$ cat config.mk
export PLATFORM = asap7
export DESIGN_NAME = ram_arbiter
export DESIGN_NICKNAME = d
export VERILOG_FILES = /design/src/rtl/ram_arbiter.sv
export SDC_FILE = /design/constraint.sdc
export NUM_CORES = 1
export LEC_CHECK = 0
export BUFFER_PORTS_ARGS = -buffer_cell BUFx2_ASAP7_75t_R
export CAP_MARGIN = 10
export CORE_ASPECT_RATIO = 1.25
export CORE_MARGIN = 1.5
export CORE_UTILIZATION = 35
export CORNER = WC
export DETAILED_ROUTE_END_ITERATION = 8
export PLACE_DENSITY = 0.56
export SYNTH_ARGS = -nofsm -noshare
export SYNTH_HDL_FRONTEND = slang
export SYNTH_SLANG_ARGS = --single-unit
$ cat constraint.sdc
# times in ps, capacitances in fF
create_clock -name clk -period 425 [get_ports clk]
set_clock_uncertainty 5 [all_clocks]
set_input_delay 42.5 -clock clk [delete_from_list [all_inputs] [get_ports clk]]
set_output_delay 42.5 -clock clk [all_outputs]
set_load 1 [all_outputs]
$ cat src/rtl/ram_arbiter.sv
// Round-robin arbiter that shares one single-port RAM between two requesters.
// Each granted request takes three cycles: the grant edge, one RAM access cycle, then an ack cycle.
//
// state  | meaning
// IDLE   | waiting for req0/req1; winner latched on the edge
// ACCESS | latched op presented to the RAM; read data captured on the edge
// DONE   | ack pulse to the owner; back to IDLE on the edge
module ram_arbiter #(
    parameter int BUS_WIDTH     = 8,
    parameter int ADDRESS_WIDTH = 8
) (
    input  logic                     clk,
    input  logic                     rst,
    input  logic                     req0,
    input  logic                     we0,
    input  logic [ADDRESS_WIDTH-1:0] ad0,
    input  logic [BUS_WIDTH-1:0]     X0,
    output logic                     ack0,
    output logic [BUS_WIDTH-1:0]     O0,
    input  logic                     req1,
    input  logic                     we1,
    input  logic [ADDRESS_WIDTH-1:0] ad1,
    input  logic [BUS_WIDTH-1:0]     X1,
    output logic                     ack1,
    output logic [BUS_WIDTH-1:0]     O1,
    output logic [ADDRESS_WIDTH-1:0] ram_ad,
    output logic                     ram_st,
    output logic [BUS_WIDTH-1:0]     ram_X,
    input  logic [BUS_WIDTH-1:0]     ram_O
);

    typedef enum logic [1:0] {IDLE, ACCESS, DONE} state_t;

    state_t                   state_q, state_d;
    logic                     prio_q, prio_d;
    logic                     owner_q, owner_d;
    logic                     lat_we_q, lat_we_d;
    logic [ADDRESS_WIDTH-1:0] lat_ad_q, lat_ad_d;
    logic [BUS_WIDTH-1:0]     lat_x_q, lat_x_d;
    logic                     ack0_q, ack0_d;
    logic                     ack1_q, ack1_d;
    logic [BUS_WIDTH-1:0]     o0_q, o0_d;
    logic [BUS_WIDTH-1:0]     o1_q, o1_d;
    logic                     winner;

    always_comb begin
        state_d  = state_q;
        prio_d   = prio_q;
        owner_d  = owner_q;
        lat_we_d = lat_we_q;
        lat_ad_d = lat_ad_q;
        lat_x_d  = lat_x_q;
        ack0_d   = ack0_q;
        ack1_d   = ack1_q;
        o0_d     = o0_q;
        o1_d     = o1_q;
        // prio only matters when both ports ask in the same cycle
        winner   = (req0 && req1) ? prio_q : req1;

        case (state_q)
            IDLE: begin
                if (req0 || req1) begin
                    owner_d  = winner;
                    lat_we_d = winner ? we1 : we0;
                    lat_ad_d = winner ? ad1 : ad0;
                    lat_x_d  = winner ? X1  : X0;
                    state_d  = ACCESS;
                end
            end
            ACCESS: begin
                if (!lat_we_q) begin
                    if (owner_q) o1_d = ram_O;
                    else         o0_d = ram_O;
                end
                ack0_d  = ~owner_q;
                ack1_d  = owner_q;
                prio_d  = ~owner_q;
                state_d = DONE;
            end
            DONE: begin
                ack0_d  = 1'b0;
                ack1_d  = 1'b0;
                state_d = IDLE;
            end
            default: state_d = IDLE;
        endcase
    end

    always_ff @(posedge clk) begin
        if (rst) begin
            state_q  <= IDLE;
            prio_q   <= 1'b0;
            owner_q  <= 1'b0;
            lat_we_q <= 1'b0;
            lat_ad_q <= '0;
            lat_x_q  <= '0;
            ack0_q   <= 1'b0;
            ack1_q   <= 1'b0;
            o0_q     <= '0;
            o1_q     <= '0;
        end else begin
            state_q  <= state_d;
            prio_q   <= prio_d;
            owner_q  <= owner_d;
            lat_we_q <= lat_we_d;
            lat_ad_q <= lat_ad_d;
            lat_x_q  <= lat_x_d;
            ack0_q   <= ack0_d;
            ack1_q   <= ack1_d;
            o0_q     <= o0_d;
            o1_q     <= o1_d;
        end
    end

    // rst gates the store so a reset landing in ACCESS never commits the write
    assign ram_st = lat_we_q & (state_q == ACCESS) & ~rst;
    assign ram_ad = lat_ad_q;
    assign ram_X  = lat_x_q;
    assign ack0   = ack0_q;
    assign ack1   = ack1_q;
    assign O0     = o0_q;
    assign O1     = o1_q;

endmodule
$ cat asap7_excerpts/config.mk
# Excerpt of asap7/config.mk
# A value set with ?= is a default, which the design's own settings replace.
export DONT_USE_CELLS          = *x1p*_ASAP7* *xp*_ASAP7*
export DONT_USE_CELLS          += SDF* ICG*
export MIN_ROUTING_LAYER       ?= M2
export MIN_CLK_ROUTING_LAYER   ?= M4
export MAX_ROUTING_LAYER       ?= M7
$ cat asap7_excerpts/tech.lef
# Excerpt of asap7/lef/asap7_tech_1x_201209.lef
LAYER M2
  TYPE ROUTING ;
  DIRECTION HORIZONTAL ;
  WIDTH 0.018 ;
  PITCH 0.045 0.036 ;
END M2
LAYER M3
  TYPE ROUTING ;
  DIRECTION VERTICAL ;
  PITCH 0.036 ;
  WIDTH 0.018 ;
END M3
LAYER M4
  TYPE ROUTING ;
  DIRECTION HORIZONTAL ;
  PITCH 0.048 ;
  WIDTH 0.024 ;
END M4
LAYER M5
  TYPE ROUTING ;
  DIRECTION VERTICAL ;
  PITCH 0.048 ;
  WIDTH 0.024 ;
END M5
LAYER M6
  TYPE ROUTING ;
  DIRECTION HORIZONTAL ;
  PITCH 0.064 ;
  WIDTH 0.032 ;
END M6
LAYER M7
  TYPE ROUTING ;
  DIRECTION VERTICAL ;
  PITCH 0.064 ;
  WIDTH 0.032 ;
  TYPE ROUTING ;
  DIRECTION VERTICAL ;
END M7
# Excerpt of asap7/lef/asap7sc7p5t_28_R_1x_220121a.lef
SITE asap7sc7p5t
  CLASS CORE ;
  SIZE 0.054 BY 0.270 ;
END asap7sc7p5t
$ cat asap7_excerpts/setRC.tcl
# Excerpt of asap7/setRC.tcl
# Resistance in kohm and capacitance in fF, per um of wire. Final timing uses extracted values instead.
set_layer_rc -layer M2 -resistance 4.62311E-02 -capacitance 1.84542E-01
set_layer_rc -layer M3 -resistance 3.63251E-02 -capacitance 1.53955E-01
set_layer_rc -layer M4 -resistance 2.03083E-02 -capacitance 1.89434E-01
set_layer_rc -layer M5 -resistance 1.93005E-02 -capacitance 1.71593E-01
set_layer_rc -layer M6 -resistance 1.18619E-02 -capacitance 1.76146E-01
set_layer_rc -layer M7 -resistance 1.25311E-02 -capacitance 1.47030E-01
set_wire_rc -signal -resistance 3.23151E-02 -capacitance 1.73323E-01
set_wire_rc -clock -resistance 5.13971E-02 -capacitance 1.44549E-01
$ cat asap7_excerpts/cells.lib
/* An excerpt, not the whole library; the values are those that the flow read. It holds, for a
   selection of cell families, the type with the most total area after synthesis (run 1). It also
   covers part of the worst setup path after synthesis (run 1). Delay tables are given for some arcs
   of that path. Of an arc's conditions, only those that set its delay on the path are kept. All
   files have the units and conditions of the first. Everything else is left out. */
/* asap7/lib/NLDM/asap7sc7p5t_AO_RVT_SS_nldm_211120.lib.gz */
library (asap7sc7p5t_AO_RVT_SS_nldm_211120) {
  delay_model : table_lookup;
  capacitive_load_unit (1,ff);
  leakage_power_unit : "1pW";
  time_unit : "1ps";
  voltage_unit : "1V";
  nom_temperature : 100;
  nom_voltage : 0.63;
  operating_conditions (PVT_0P63V_100C) {
    process : 1;
    temperature : 100;
    voltage : 0.63;
  }
  cell (AOI221x1_ASAP7_75t_R) {
    area : 0.20412;
    leakage_power () {
      value : 1776.63;
    }
    pin (Y) {
      direction : output;
      function : "(!A1 * !B1 * !C) + (!A1 * !B2 * !C) + (!A2 * !B1 * !C) + (!A2 * !B2 * !C)";
      max_capacitance : 46.08;
    }
    pin (A1) {
      direction : input;
      capacitance : 0.820883;
    }
    pin (A2) {
      direction : input;
      capacitance : 0.775728;
    }
    pin (B1) {
      direction : input;
      capacitance : 0.822134;
    }
    pin (B2) {
      direction : input;
      capacitance : 0.782233;
    }
    pin (C) {
      direction : input;
      capacitance : 0.816621;
    }
  }
}
/* asap7/lib/NLDM/asap7sc7p5t_INVBUF_RVT_SS_nldm_220122.lib.gz */
library (asap7sc7p5t_INVBUF_RVT_SS_nldm_211120) {
  lu_table_template (delay_template_7x7_x1) {
    variable_1 : input_net_transition;
    variable_2 : total_output_net_capacitance;
  }
  cell (BUFx6f_ASAP7_75t_R) {
    area : 0.1458;
    pin (Y) {
      direction : output;
      function : "A";
      max_capacitance : 184.32;
      timing () {
        related_pin : "A";
        timing_sense : positive_unate;
        timing_type : combinational;
        cell_fall (delay_template_7x7_x1) {
          index_1 ("5, 10, 20, 40, 80, 160, 320");
          index_2 ("2.88, 5.76, 11.52, 23.04, 46.08, 92.16, 184.32");
          values ( \
            "23.4347, 26.8166, 32.4494, 42.4492, 61.4884, 99.0754, 174.014", \
            "25.3251, 28.6431, 34.2268, 44.2316, 63.2571, 100.827, 175.808", \
            "28.8082, 32.1925, 37.8381, 47.8333, 66.8814, 104.484, 179.415", \
            "35.6888, 39.0962, 44.7122, 54.6717, 73.7153, 111.175, 186.126", \
            "45.8207, 49.4843, 55.4354, 65.6246, 84.6795, 122.125, 197.015", \
            "59.1864, 63.2342, 69.599, 80.1976, 99.4632, 136.81, 211.456", \
            "76.2117, 80.7925, 87.8708, 99.0524, 118.571, 156.154, 230.7" \
          );
        }
      }
    }
    pin (A) {
      direction : input;
      capacitance : 1.11924;
    }
  }
  cell (INVx1_ASAP7_75t_R) {
    area : 0.04374;
    leakage_power () {
      value : 707.158;
    }
    pin (Y) {
      direction : output;
      function : "!A";
      max_capacitance : 46.08;
    }
    pin (A) {
      direction : input;
      capacitance : 0.578766;
    }
  }
}
/* asap7/lib/NLDM/asap7sc7p5t_OA_RVT_SS_nldm_211120.lib.gz */
library (asap7sc7p5t_OA_RVT_SS_nldm_211120) {
  lu_table_template (delay_template_7x7_x1) {
    variable_1 : input_net_transition;
    variable_2 : total_output_net_capacitance;
  }
  cell (OA211x2_ASAP7_75t_R) {
    area : 0.11664;
    pin (Y) {
      direction : output;
      function : "(A1 * B * C) + (A2 * B * C)";
      max_capacitance : 92.16;
      timing () {
        related_pin : "B";
        timing_sense : positive_unate;
        timing_type : combinational;
        when : "(A1 * A2 * C)";
        cell_fall (delay_template_7x7_x1) {
          index_1 ("5, 10, 20, 40, 80, 160, 320");
          index_2 ("1.44, 2.88, 5.76, 11.52, 23.04, 46.08, 92.16");
          values ( \
            "52.6754, 58.8834, 68.6641, 84.8274, 114.046, 170.411, 282.341", \
            "54.3689, 60.5942, 70.3764, 86.6268, 115.854, 172.225, 284.156", \
            "57.5715, 63.7942, 73.5612, 89.8033, 119.07, 175.448, 287.356", \
            "64.5959, 70.8144, 80.6286, 96.8584, 126.142, 182.533, 294.458", \
            "79.7972, 85.8514, 95.6142, 111.83, 141.093, 197.478, 309.389", \
            "105.545, 112.206, 122.343, 138.857, 168.102, 224.511, 336.308", \
            "141.372, 148.87, 160.256, 177.742, 207.79, 264.297, 376.009" \
          );
        }
      }
    }
    pin (A1) {
      direction : input;
      capacitance : 0.452518;
    }
    pin (A2) {
      direction : input;
      capacitance : 0.481403;
    }
    pin (B) {
      direction : input;
      capacitance : 0.364942;
    }
    pin (C) {
      direction : input;
      capacitance : 0.375156;
    }
  }
}
/* asap7/lib/NLDM/asap7sc7p5t_SEQ_RVT_SS_nldm_220123.lib */
library (asap7sc7p5t_SEQ_RVT_SS_nldm_220123) {
  cell (DFFHQNx1_ASAP7_75t_R) {
    area : 0.2916;
    leakage_power () {
      value : 3148.24;
    }
    pin (QN) {
      direction : output;
      function : "IQN";
      max_capacitance : 46.08;
    }
    pin (CLK) {
      direction : input;
      capacitance : 0.446638;
    }
    pin (D) {
      direction : input;
      capacitance : 0.524726;
    }
    ff (IQN,IQNN) {
      clocked_on : "CLK";
      next_state : "!D";
    }
  }
}
[Cells and area after synthesis (run 1), for the excerpt's cell types]
Cells by type
  DFFHQNx1: count 39, total area 11.372 sq um
  AOI221x1: count 17, total area 3.470 sq um
  INVx1: count 64, total area 2.799 sq um
  BUFx6f: count 8, total area 1.166 sq um
  OA211x2: count 10, total area 1.166 sq um
  types not in the excerpt (19): count 119, total area 11.883 sq um
  all cells: count 257, total area 31.857 sq um

[Cell delays on the worst setup path before layout (run 1)]
Ideal clock, no wire load.
Start of the path
  path kind: reg-to-reg
  launch clock arrival: 0.0 ps
Arcs
  DFFHQNx1: timing arc CLK->QN, edge in and out rise->rise, slew at the input 0.0 ps, fanout 8, load 5.42 fF, cell delay 105.9 ps, output arrival 105.9 ps
  INVx3: timing arc A->Y, edge in and out rise->fall, slew at the input 92.6 ps, fanout 4, load 2.53 fF, cell delay 26.2 ps, output arrival 132.0 ps
  BUFx6f: timing arc A->Y, edge in and out fall->fall, slew at the input 28.8 ps, fanout 10, load 5.28 fF, cell delay 34.7 ps, output arrival 166.7 ps
  OR5x1: timing arc E->Y, edge in and out fall->fall, slew at the input 16.5 ps, fanout 1, load 0.36 fF, cell delay 69.5 ps, output arrival 236.2 ps
  OA211x2: timing arc B->Y, edge in and out fall->fall, slew at the input 22.1 ps, fanout 1, load 1.12 fF, cell delay 56.9 ps, output arrival 293.1 ps
  BUFx6f: timing arc A->Y, edge in and out fall->fall, slew at the input 22.9 ps, fanout 1, load 0.52 fF, cell delay 27.0 ps, output arrival 320.1 ps
End of the path
  arrival: 320.1 ps
  data required time: 412.1 ps
  slack: 91.9 ps

==> key figures, run 1 <==
Detailed routing
  – Initial DRC Count: 68
  – DRT M2 WL: ~280 µm
  – Final WL: 713 µm
  – Routed wire length per instance: 1.75 µm
  – Routed vias/inst: about 5.9
  – DRC: 0
  – Via count: 2,408
  – First-pass iteration count of the detailed router: 3
  – Post-route ant nets: 0
  – M4 WL post-DR: approximately 76 µm
  – M3 wire len: 319 µm

Placed design
  – Gpl congestion: 0.507
  – Post-DP HPWL: 542 µm
  – PortBufs: 80

Power
  – P_leak: 416 nW
  – Pwr Density: 5210 nW/µm²
  – Total power: 0.201 mW
  – Maximum vdd drop: 1470 µV

CTS
  – Clock tree root buffer cell: BUFx2
  – CTS max path bufs: 2
  – Clock sink count: 39
  – CTS tree: built
  – Reg clk slew, reported paths: 57 ps
  – Post_cts resized: 0
  – Post-CTS Setup Inserts: 0
  – CTS H-tree lvls: 2
  – Worst skew pair latency: 81 ps
  – TritonCTS buffer count: 5

Setup path
  – CP Class: flop to output port
  – Critical Path AT: roughly 340 ps
  – WP data required: 378 ps
  – CP Launch Type: flop
  – Crit-path max FO: 13
  – Crit end category: output port

Min path
  – Hold Crit Class: input port to flop

Global routing
  – Largest net degree at the start of global routing: 27
  – First-pass GRT wire length: about 1.1 mm
  – Total gr overflow: 0
  – GRT Total Usage: 5.55%
  – Vias in the first global route: 2,343

Timing
  – Tmin final: 383 ps
  – RSZ-0062 raised after global routing: no
  – Final setup vio count: 0
  – Slew headroom: 22.5%
  – Setup TNS: 0 ps
  – Highest Clock Rate: 2.61 GHz
  – Worst-Margin Slew: 248 ps
  – Final period utilization: 90.1%
  – Fin. Hold Viols: 0
  – Slew Viols, Final: 0

Die
  – Die ar.: 158 µm²
  – # IOs: 81
  – Initial Utilization: between 30% and 40%
  – Die H: 13.7 µm
  – FP Rows: 39
  – Die W: 11.5 µm
  – Core box area: 89.3 µm²

Synthesis
  – Register area share after synthesis: 35.7%
  – Yosys reg bits: 39
  – Syn_nets: 303
  – Post-synthesis area per instance: 0.124 µm²
  – Synth unique cells: 24
  – Synthesized instance count: 257
  – Synth Cell Area: 31.9 µm²
  – Yosys warnings: 1

Flow run
  – Number of max-cap violations: 0

Final layout
  – Layout net count: 374
  – ANT cells: 0
  – Layout Area Growth over Synthesis: 21.4%
  – Share of cells above drive strength 1: 41.0%

Run status
  – Status: finished, final reports clean
## state kept, by name (all words and copies together) (netlist names)
| name | cells |
|---|---|
| O0 | 8 |
| O1 | 8 |
| ram_X | 8 |
| ram_ad | 8 |
| state_q | 2 |
| ack0 | 1 |
| ack1 | 1 |
| lat_we_q | 1 |
| owner_q | 1 |
| prio_q | 1 |
## cell usage after synthesis
master | number | share of area (%)
OR3x1 | 2 | 0.55
AND4x1 | 1 | 0.32
NOR2x1 | 1 | 0.27
OA21x2 | 19 | 6.1
AOI21x1 | 1 | 0.37
AND2x2 | 3 | 0.82
AND5x1 | 8 | 2.9
BUFx3 | 2 | 0.55
INVx3 | 1 | 0.23
OAI21x1 | 2 | 0.73
BUFx6f | 8 | 3.7
BUFx2 | 18 | 4.1
BUFx12f | 1 | 0.82
AO21x1 | 18 | 4.9
AOI211x1 | 8 | 4.4
INVx1 | 64 | 8.8
OR2x2 | 1 | 0.27
OA211x2 | 10 | 3.7
DFFHQNx1 | 39 | 36
OR4x1 | 2 | 0.64
AND3x1 | 4 | 1.1
NAND2x1 | 19 | 5.2
AOI221x1 | 17 | 11
OR5x1 | 8 | 2.9
## logic make-up after synthesis
group                  count (synthesis)  share of synthesized area [%]
buffers and inverters                 94                           18.2
AO/OA/AOI/OAI                         75                           31.1
flip-flops                            39                           35.7
AND/OR/NAND/NOR                       49                           15.1
## metrics by stage
stage | cells | setup WS (ps) | utilization [%] | hold slack [ps] | area [µm²]
after floorplan | 257 | 91.9 | - | 69.6 | 31.9
after global placement | 394 | 86.0 | 42.2 | 81.4 | 37.6
after detailed placement | 394 | 85.3 | 42.2 | 80.5 | 37.6
after CTS | 405 | 37.0 | 43.2 | 0.439 | 38.5
after global routing | 407 | 20.5 | 43.3 | 0.381 | 38.7
final | 407 | 41.9 | 43.3 | 2.94 | 38.7
## area by class of cell
| class | instances | area, µm² |
|---|---|---|
| fill | 532 | 50.6 |
| multi-input combinational | 124 | 14.7 |
| sequential | 39 | 11.4 |
| timing repair buffer | 93 | 6.79 |
| inverter | 65 | 2.87 |
| tap | 78 | 2.27 |
| clock buffer | 8 | 0.671 |
## routing by layer
layer  part of all wire [%]  global-route usage [%]  vias to the layer above
M7                        0                       0                        -
M6                        0                       0                        0
M5                      4.9                    1.94                        0
M4                       11                    3.25                       36
M3                       45                    10.3                      141
M2                       40                    11.8                     1226
M1                        -                       -                     1005
## cells in the final DEF, fill, tap and decap left out
cell type / instances
AND3x1: 4
OR4x1: 2
INVx3: 1
NAND2x1: 19
BUFx3: 1
BUFx2: 98
AND5x1: 8
OR3x1: 2
OR5x1: 8
OR2x2: 1
NOR2x1: 1
INVx1: 64
OA211x2: 10
BUFx4f: 2
AND4x1: 1
DFFHQNx1: 39
OAI21x1: 2
AND2x2: 3
OA21x2: 19
AOI21x1: 1
AOI221x1: 17
AO21x1: 18
AOI211x1: 8
## report_power, final
part	internal (mW)	leakage [nW]	switching [mW]
Sequential	0.0961	106	0.00522
Clock	0.0178	9.43	0.0274
Combinational	0.0267	300	0.0276
Total	0.141	416	0.0602
## critical path, cell delays in order, from the launching register on
cell	delay, ps
DFFHQNx1	110
INVx3	39
OR4x1	62
INVx1	16
BUFx2	29
## worst paths after layout
path | cells after the start | from | end | slack [ps]
worst max-delay path | 4 | state_q[1] | ram_st | 42
worst min-delay path | 4 | X0[0] | ram_X[0] | 3
worst max register to register | 3 | state_q[0] | O0[4] | 75
worst min register to register | 1 | O0[1] | O0[1] | 80
## repair_timing
| item | 4_1_cts | 5_1_grt |
|---|---|---|
| hold buffers | 3 | 2 |
| setup endpoints to repair | 0 | 0 |
| hold endpoints to repair | 8 | 2 |
Power figures use the tool's default switching activity.
==> run 2, diff against run 1 <==
--- a/config.mk
+++ b/config.mk
@@ -13,6 +13,7 @@
 export CORNER = WC
 export DETAILED_ROUTE_END_ITERATION = 8
 export PLACE_DENSITY = 0.56
+export RECOVER_POWER = 100
 export SYNTH_ARGS = -nofsm -noshare
 export SYNTH_HDL_FRONTEND = slang
 export SYNTH_SLANG_ARGS = --single-unit
==> run 2 against run 1 <==
Compared with the run above:
- clock-buffer cell count stayed put
- maximum frequency shrank 0.93%
- sequential cell count stayed put
- combinational power about the same
- utilization is essentially flat
- global-route usage did not move
- sequential power about the same
- register-to-register slack is essentially flat
- power is essentially flat
- cell count stayed put
- critical path depth unchanged
==> key figures, run 2 (synthesis gave the netlist of run 1 again) <==
Run status
  – Status: finished, final reports clean

Die
  – Initial Utilization: 35.7%
  – Die H: 13.7 µm
  – Die W: 11.5 µm
  – Die ar.: 158 µm²
  – # IOs: 81
  – Core box area: 89.3 µm²
  – FP Rows: 39

Setup path
  – Crit-path max FO: 13
  – Slowest-stage cell, CP: DFFHQNx1
  – CP Launch Type: flop
  – CP Cell Sequence: INVx2 > OR4x1 > INVx1 > BUFx2
  – Largest delay contributor family on the critical path: flip-flops
  – CP Class: flop to output port
  – Critical path depth in cells: 4
  – Crit end category: output port
  – WP data required: 378 ps
  – CP bufs+invs: 3
  – Max incr delay on CP: 106 ps
  – FF-to-FF path depth: 3
  – Critical Path AT: around 340 ps

Detailed routing
  – First-pass iteration count of the detailed router: 3
  – Via count: approximately 2,400
  – DRT M2 WL: 282 µm
  – M3 wire len: 319 µm
  – Post-route ant nets: 0
  – M4 WL post-DR: 76 µm
  – Routed wire length per instance: 1.75 µm
  – Initial DRC Count: 68
  – Final WL: 713 µm
  – Routed vias/inst: 5.92
  – DRC: 0

Final layout
  – Most frequent cells in the layout: 98 x BUFx2, 64 x INVx1, 39 x DFFHQNx1, 19 x NAND2x1, 19 x OA21x2
  – Share of cells above drive strength 1: 41.0%
  – # fillers: 533
  – Commonest non-fill, non-tap cell in the layout: BUFx2
  – Sequential cell area: 11.4 µm²
  – Area taken by multi-input logic gates: 14.7 µm²
  – Final instance area: between 30 and 40 µm²
  – Layout Area Growth over Synthesis: 21.4%
  – Layout net count: 374
  – ANT cells: 0

Placed design
  – Post-DP HPWL: ~540 µm
  – Setup WS pre-CTS: 85.3 ps
  – Gpl congestion: 0.507
  – PortBufs: 80
  – Placed Area: 37.6 µm²

Global routing
  – First-pass GRT wire length: about 1.1 mm
  – Grt M2 use: between 10% and 20%
  – GR Layer Usage M3: 10.3%
  – GRT Total Usage: 5.55%
  – Total gr overflow: 0
  – Vias in the first global route: ~2,300
  – Largest net degree at the start of global routing: 27
  – Global routing usage on M4: 3.25%
  – GR peak layer: M2

Timing
  – Highest Clock Rate: 2.59 GHz
  – Slew Viols, Final: 0
  – Slew headroom: 22.5%
  – Fin Hold WS: between 2 and 3 ps
  – Final setup vio count: 0
  – Worst setup margin: 38.3 ps
  – RSZ-0062 raised after global routing: no
  – Worst-Margin Slew: 248 ps
  – Final period utilization: 91.0%
  – Tmin final: ~390 ps
  – Setup TNS: 0 ps
  – Fin. Hold Viols: 0

Power
  – P_leak: 415 nW
  – Int Pwr: 0.141 mW
  – Seq pwr share: 50.4%
  – Maximum vdd drop: 1470 µV
  – Pwr Density: 5210 nW/µm²
  – Sw frac: 29.9%
  – Comb pwr share: a little over a quarter
  – NetSw: 0.0602 mW
  – Clock Power Share: 22.5%

CTS
  – Worst skew pair latency: just over 80 ps
  – Reg clk slew, reported paths: 57 ps
  – Clock tree root buffer cell: BUFx2
  – TritonCTS buffer count: 5
  – CTS tree: built
  – Clock sink count: 39
  – CTS H-tree lvls: 2
  – CTS max path bufs: 2

Flow run
  – Number of max-cap violations: 0

Min path
  – Hold Crit Class: input port to flop
  – Hold path depth: 4
==> run 2: cell types whose count changed in the layout (fill, tap and decap cells not counted) <==
cell / before / now
INVx2: 0 / 1
INVx3: 1 / 0
==> run 2: worst register-to-register path: cells and delay by family (launching register included) <==
kind / cells / stage delay (ps)
flip-flops: 1 / 119
AND/OR/NAND/NOR: 1 / 102
buffers and inverters: 1 / 65
AO/OA/AOI/OAI: 1 / 32
==> run 2: metrics by stage <==
stage,util [%],power [mW],instances
4_1_cts,43.2,0.203,405
3_3_place_gp,42.2,0.160,394
2_1_floorplan,-,0.146,257
3_5_place_dp,42.2,0.160,394
6_report,43.3,0.201,407
5_1_grt,43.3,0.209,407
==> run 2: routing by layer <==
layer  share of wire, %  up-vias
M7                    0        -
M4                   11       36
M1                    -     1005
M2                   40     1226
M6                    0        0
M5                  4.9        0
M3                   45      141
==> run 2: power groups by stage <==
stage	Clock (mW)	Combinational [mW]	Sequential, mW
6_report	0.0453	0.0546	0.101
2_1_floorplan	0	0.0416	0.104
3_3_place_gp	0	0.0545	0.105
5_1_grt	0.0485	0.0583	0.102
4_1_cts	0.0463	0.0553	0.102
3_5_place_dp	0	0.0548	0.105
==> run 2: area by class of cell <==
cell class | instances | area share, %
Clock buffer | 8 | 1.73
Tap cell | 78 | 5.88
Sequential cell | 39 | 29.4
Timing Repair Buffer | 93 | 17.6
Multi-Input combinational cell | 124 | 38.0
Inverter | 65 | 7.39
==> run 2: path summary, 6_finish.rpt <==
check | to | slack, ps | start
worst max-delay path | ram_st | 38 | state_q[1]
worst min-delay path | ram_X[0] | 3 | X0[0]
worst max register to register | O0[4] | 75 | state_q[0]
worst min register to register | O0[1] | 80 | O0[1]
==> run 2: timing repair <==
action / CTS / global route
endpoints found under the hold margin: 8 / 2
hold buffers: 3 / 2
endpoints found under the setup margin: 0 / 0
setup buffers: 0 / 0
resized for setup: 0 / 0
==> run 3, diff against run 2 <==
--- a/config.mk
+++ b/config.mk
@@ -5,6 +5,7 @@
 export SDC_FILE = /design/constraint.sdc
 export NUM_CORES = 1
 export LEC_CHECK = 0
+export ABC_AREA = 1
 export BUFFER_PORTS_ARGS = -buffer_cell BUFx2_ASAP7_75t_R
 export CAP_MARGIN = 10
 export CORE_ASPECT_RATIO = 1.25
@@ -12,7 +13,7 @@
 export CORE_UTILIZATION = 35
 export CORNER = WC
 export DETAILED_ROUTE_END_ITERATION = 8
-export PLACE_DENSITY = 0.56
+export PLACE_DENSITY = 0.55
 export RECOVER_POWER = 100
 export SYNTH_ARGS = -nofsm -noshare
 export SYNTH_HDL_FRONTEND = slang
==> run 3 against run 2 <==
Compared with the run above:
- clock power is 21% higher
- utilization increased by 1.6 points
- maximum frequency decreased by 3.0%
- non-clock buffer count up 17
- synthesized cell count rose by 8.2%
- via count rose by 5.1%
- cell count rose by 13%
- global-route usage increased by 0.060 points
- register-to-register slack got worse by 48 ps
- power rose by 10%
- critical endpoint is now owner_q
- sequential share of layout area decreased by 3.7 points
==> key figures, run 3 <==
Synthesis
  – Area leader, netlist: DFFHQNx1
  – Simple-gate area share of the yosys netlist: 20.3%
  – Synth Cell Area: 35.2 µm²
  – Synthesized instance count: 278
  – Yosys warnings: 1
  – Synth unique cells: 24
  – XOR/XNOR Fraction of Synth Area: 0%
  – Post-synthesis area per instance: 0.127 µm²
  – Syn_nets: 324
  – Post-synthesis compound-gate area fraction: 32.3%
  – Area contributors post-synth: DFFHQNx1 32%, AOI21x1 12%, AOI211x1 9.0%
  – Top cell type's share of synthesized area: 32.3%
  – Post-synthesis adder-cell area fraction: 0%
  – Main combinational cell family by area after synthesis: compound AO/OA/AOI/OAI gates
  – Top-count cell post-synth: INVx1
  – Yosys reg bits: 39
  – Post-synth top cells: 63 x INVx1, 39 x DFFHQNx1, 36 x AOI21x1, 26 x OAI21x1, 21 x NOR2x1
  – Fraction of registers with async set/reset: 0%
  – Register area share after synthesis: 32.3%
  – Ys flop type: DFFHQNx1

CTS
  – CTS H-tree lvls: 2
  – CTS tree: built
  – Clock tree root buffer cell: BUFx4
  – CTS max path bufs: 2
  – Worst skew pair latency: 79 ps
  – TritonCTS buffer count: 5
  – Clock sink count: 39
  – Reg clk slew, reported paths: about 35 ps

Final layout
  – Layout net count: 424
  – Area taken by multi-input logic gates: 18.5 µm²
  – Share of cells above drive strength 1: 36.4%
  – Commonest non-fill, non-tap cell in the layout: BUFx2
  – Sequential cell area: 11.4 µm²
  – Most frequent cells in the layout: 110 x BUFx2, 64 x INVx1, 39 x DFFHQNx1, 36 x AOI21x1, 26 x OAI21x1
  – Finished Core Util: 44.9%
  – Layout Area Growth over Synthesis: 25.9%
  – Final instance area: 44.3 µm²
  – # fillers: 534
  – Non-Filler Instances: 461
  – ANT cells: 0

Timing
  – Highest Clock Rate: 2.51 GHz
  – Tmin final: around 400 ps
  – Fin. Hold Viols: 0
  – Final period utilization: 93.8%
  – Worst-Margin Slew: 184 ps
  – Slew headroom: 42.4%
  – Fin Hold WS: 3.03 ps
  – RSZ-0062 raised after global routing: no
  – Setup TNS: 0 ps
  – Slew Viols, Final: 0
  – Final setup vio count: 0

Placed design
  – Placed Area: 41.9 µm²
  – PortBufs: 80
  – Placed cell count: 432
  – Post-DP HPWL: 587 µm
  – Gpl congestion: about 0.53

Run status
  – Status: finished, final reports clean

Setup path
  – Max incr delay on CP: about 130 ps
  – CP Class: flop to flop
  – CP bufs+invs: 1
  – CP Cell Sequence: NAND2x2 > NOR2x1 > BUFx2 > NOR2x1 > AOI211x1
  – Critical Path AT: 448 ps
  – Slowest-stage cell, CP: DFFHQNx1
  – WP data required: around 470 ps
  – Largest delay contributor family on the critical path: flip-flops
  – Crit-path max FO: 20
  – CP Launch Type: flop
  – CP most frequent cell: NOR2x1
  – Crit end category: flop
  – FF-to-FF setup slack: 26 ps

Flow run
  – Number of max-cap violations: 0

Detailed routing
  – M4 WL post-DR: 62 µm
  – Final WL: 756 µm
  – Initial DRC Count: 48
  – DRT M2 WL: 294 µm
  – Routed wire length per instance: 1.64 µm
  – Post-route ant nets: 0
  – DRC: 0
  – M3 wire len: about 350 µm
  – First-pass iteration count of the detailed router: 3
  – Routed vias/inst: around 5.5
  – Via count: 2,531

Min path
  – Hold Crit Class: input port to flop

Power
  – Maximum vdd drop: ~1800 µV
  – Pwr Density: ~5000 nW/µm²
  – P_leak: roughly 470 nW

Die
  – Die H: 14.2 µm
  – Core box area: ~99 µm²
  – FP Rows: 41
  – # IOs: about 80
  – Die ar.: 170 µm²
  – Initial Utilization: a little over a third
  – Die W: 12.0 µm

Global routing
  – Total gr overflow: 0
  – Largest net degree at the start of global routing: 21
  – First-pass GRT wire length: 1.20 mm
  – Vias in the first global route: 2,560
  – GRT Total Usage: roughly 5.6%
==> run 3: cell count changes after synthesis, moves of 9 or more <==
cell      change
AOI211x1     +10
AOI21x1      +35
AOI221x1     -17
BUFx2        -14
NAND2x1      -10
NAND2x2      +11
NAND3x1       +9
NOR2x1       +20
OA211x2      -10
OA21x2       -19
OAI21x1      +24
==> run 3: worst reg2reg max path: stages (launching register included) <==
cell      delay (ps)
DFFHQNx1         131
NAND2x2           25
NOR2x1            40
BUFx2            105
NOR2x1            42
AOI211x1          26
==> run 3: repair_timing <==
action                                  in CTS  in global routing
gates resized for setup                      1                  0
endpoints found under the setup margin       1                  0
endpoints found under the hold margin       20                  0
hold buffers                                20                  0
setup buffers                                1                  0
==> run 3: cell type report <==
class                           count  share of cell area [%]
Inverter                           68                    7.05
Tap cell                           82                    5.40
Sequential cell                    39                    25.7
Clock buffer                        8                    1.94
Multi-Input combinational cell    154                    41.8
Timing Repair Buffer              110                    18.2
==> run 3: final timing paths <==
| kind | startpoint | endpoint | depth (start not counted) |
|---|---|---|---|
| worst min-delay path | ram_O[7] | O1[7] | 3 |
| worst max register to register | state_q[0] | owner_q | 5 |
| worst max-delay path | state_q[0] | owner_q | 5 |
| worst min register to register | prio_q | prio_q | 1 |
==> run 3: logic make-up (layout without fill, tap and decap cells) <==
logic type,Yosys count,after routing
AO/OA/AOI/OAI,91,91
buffers and inverters,85,186
flip-flops,39,39
AND/OR/NAND/NOR,63,63
==> run 3: power breakdown <==
part	internal [mW]	leakage [nW]	switching, mW
registers	0.0955	106	0.00363
logic	0.0266	352	0.0406
clock network	0.0279	14.4	0.0271
total	0.150	472	0.0713
==> run 3: per-layer routing <==
layer / up-vias / part of all wire [%] / global-route usage (%)
M3: 120 / 47 / 11.2
M2: 1296 / 39 / 11.6
M6: 0 / 0 / 0
M1: 1075 / - / -
M4: 40 / 8.2 / 2.46
M5: 0 / 6.0 / 2.13
M7: - / 0 / 0
==> run 3: stage by stage <==
step / power (mW) / worst slack [ps]
finish: 0.222 / 26.2
global route: 0.231 / 7.02
CTS: 0.225 / 24.1
detailed placement: 0.169 / 65.5
global placement: 0.169 / 69.8
floorplan: 0.154 / 110
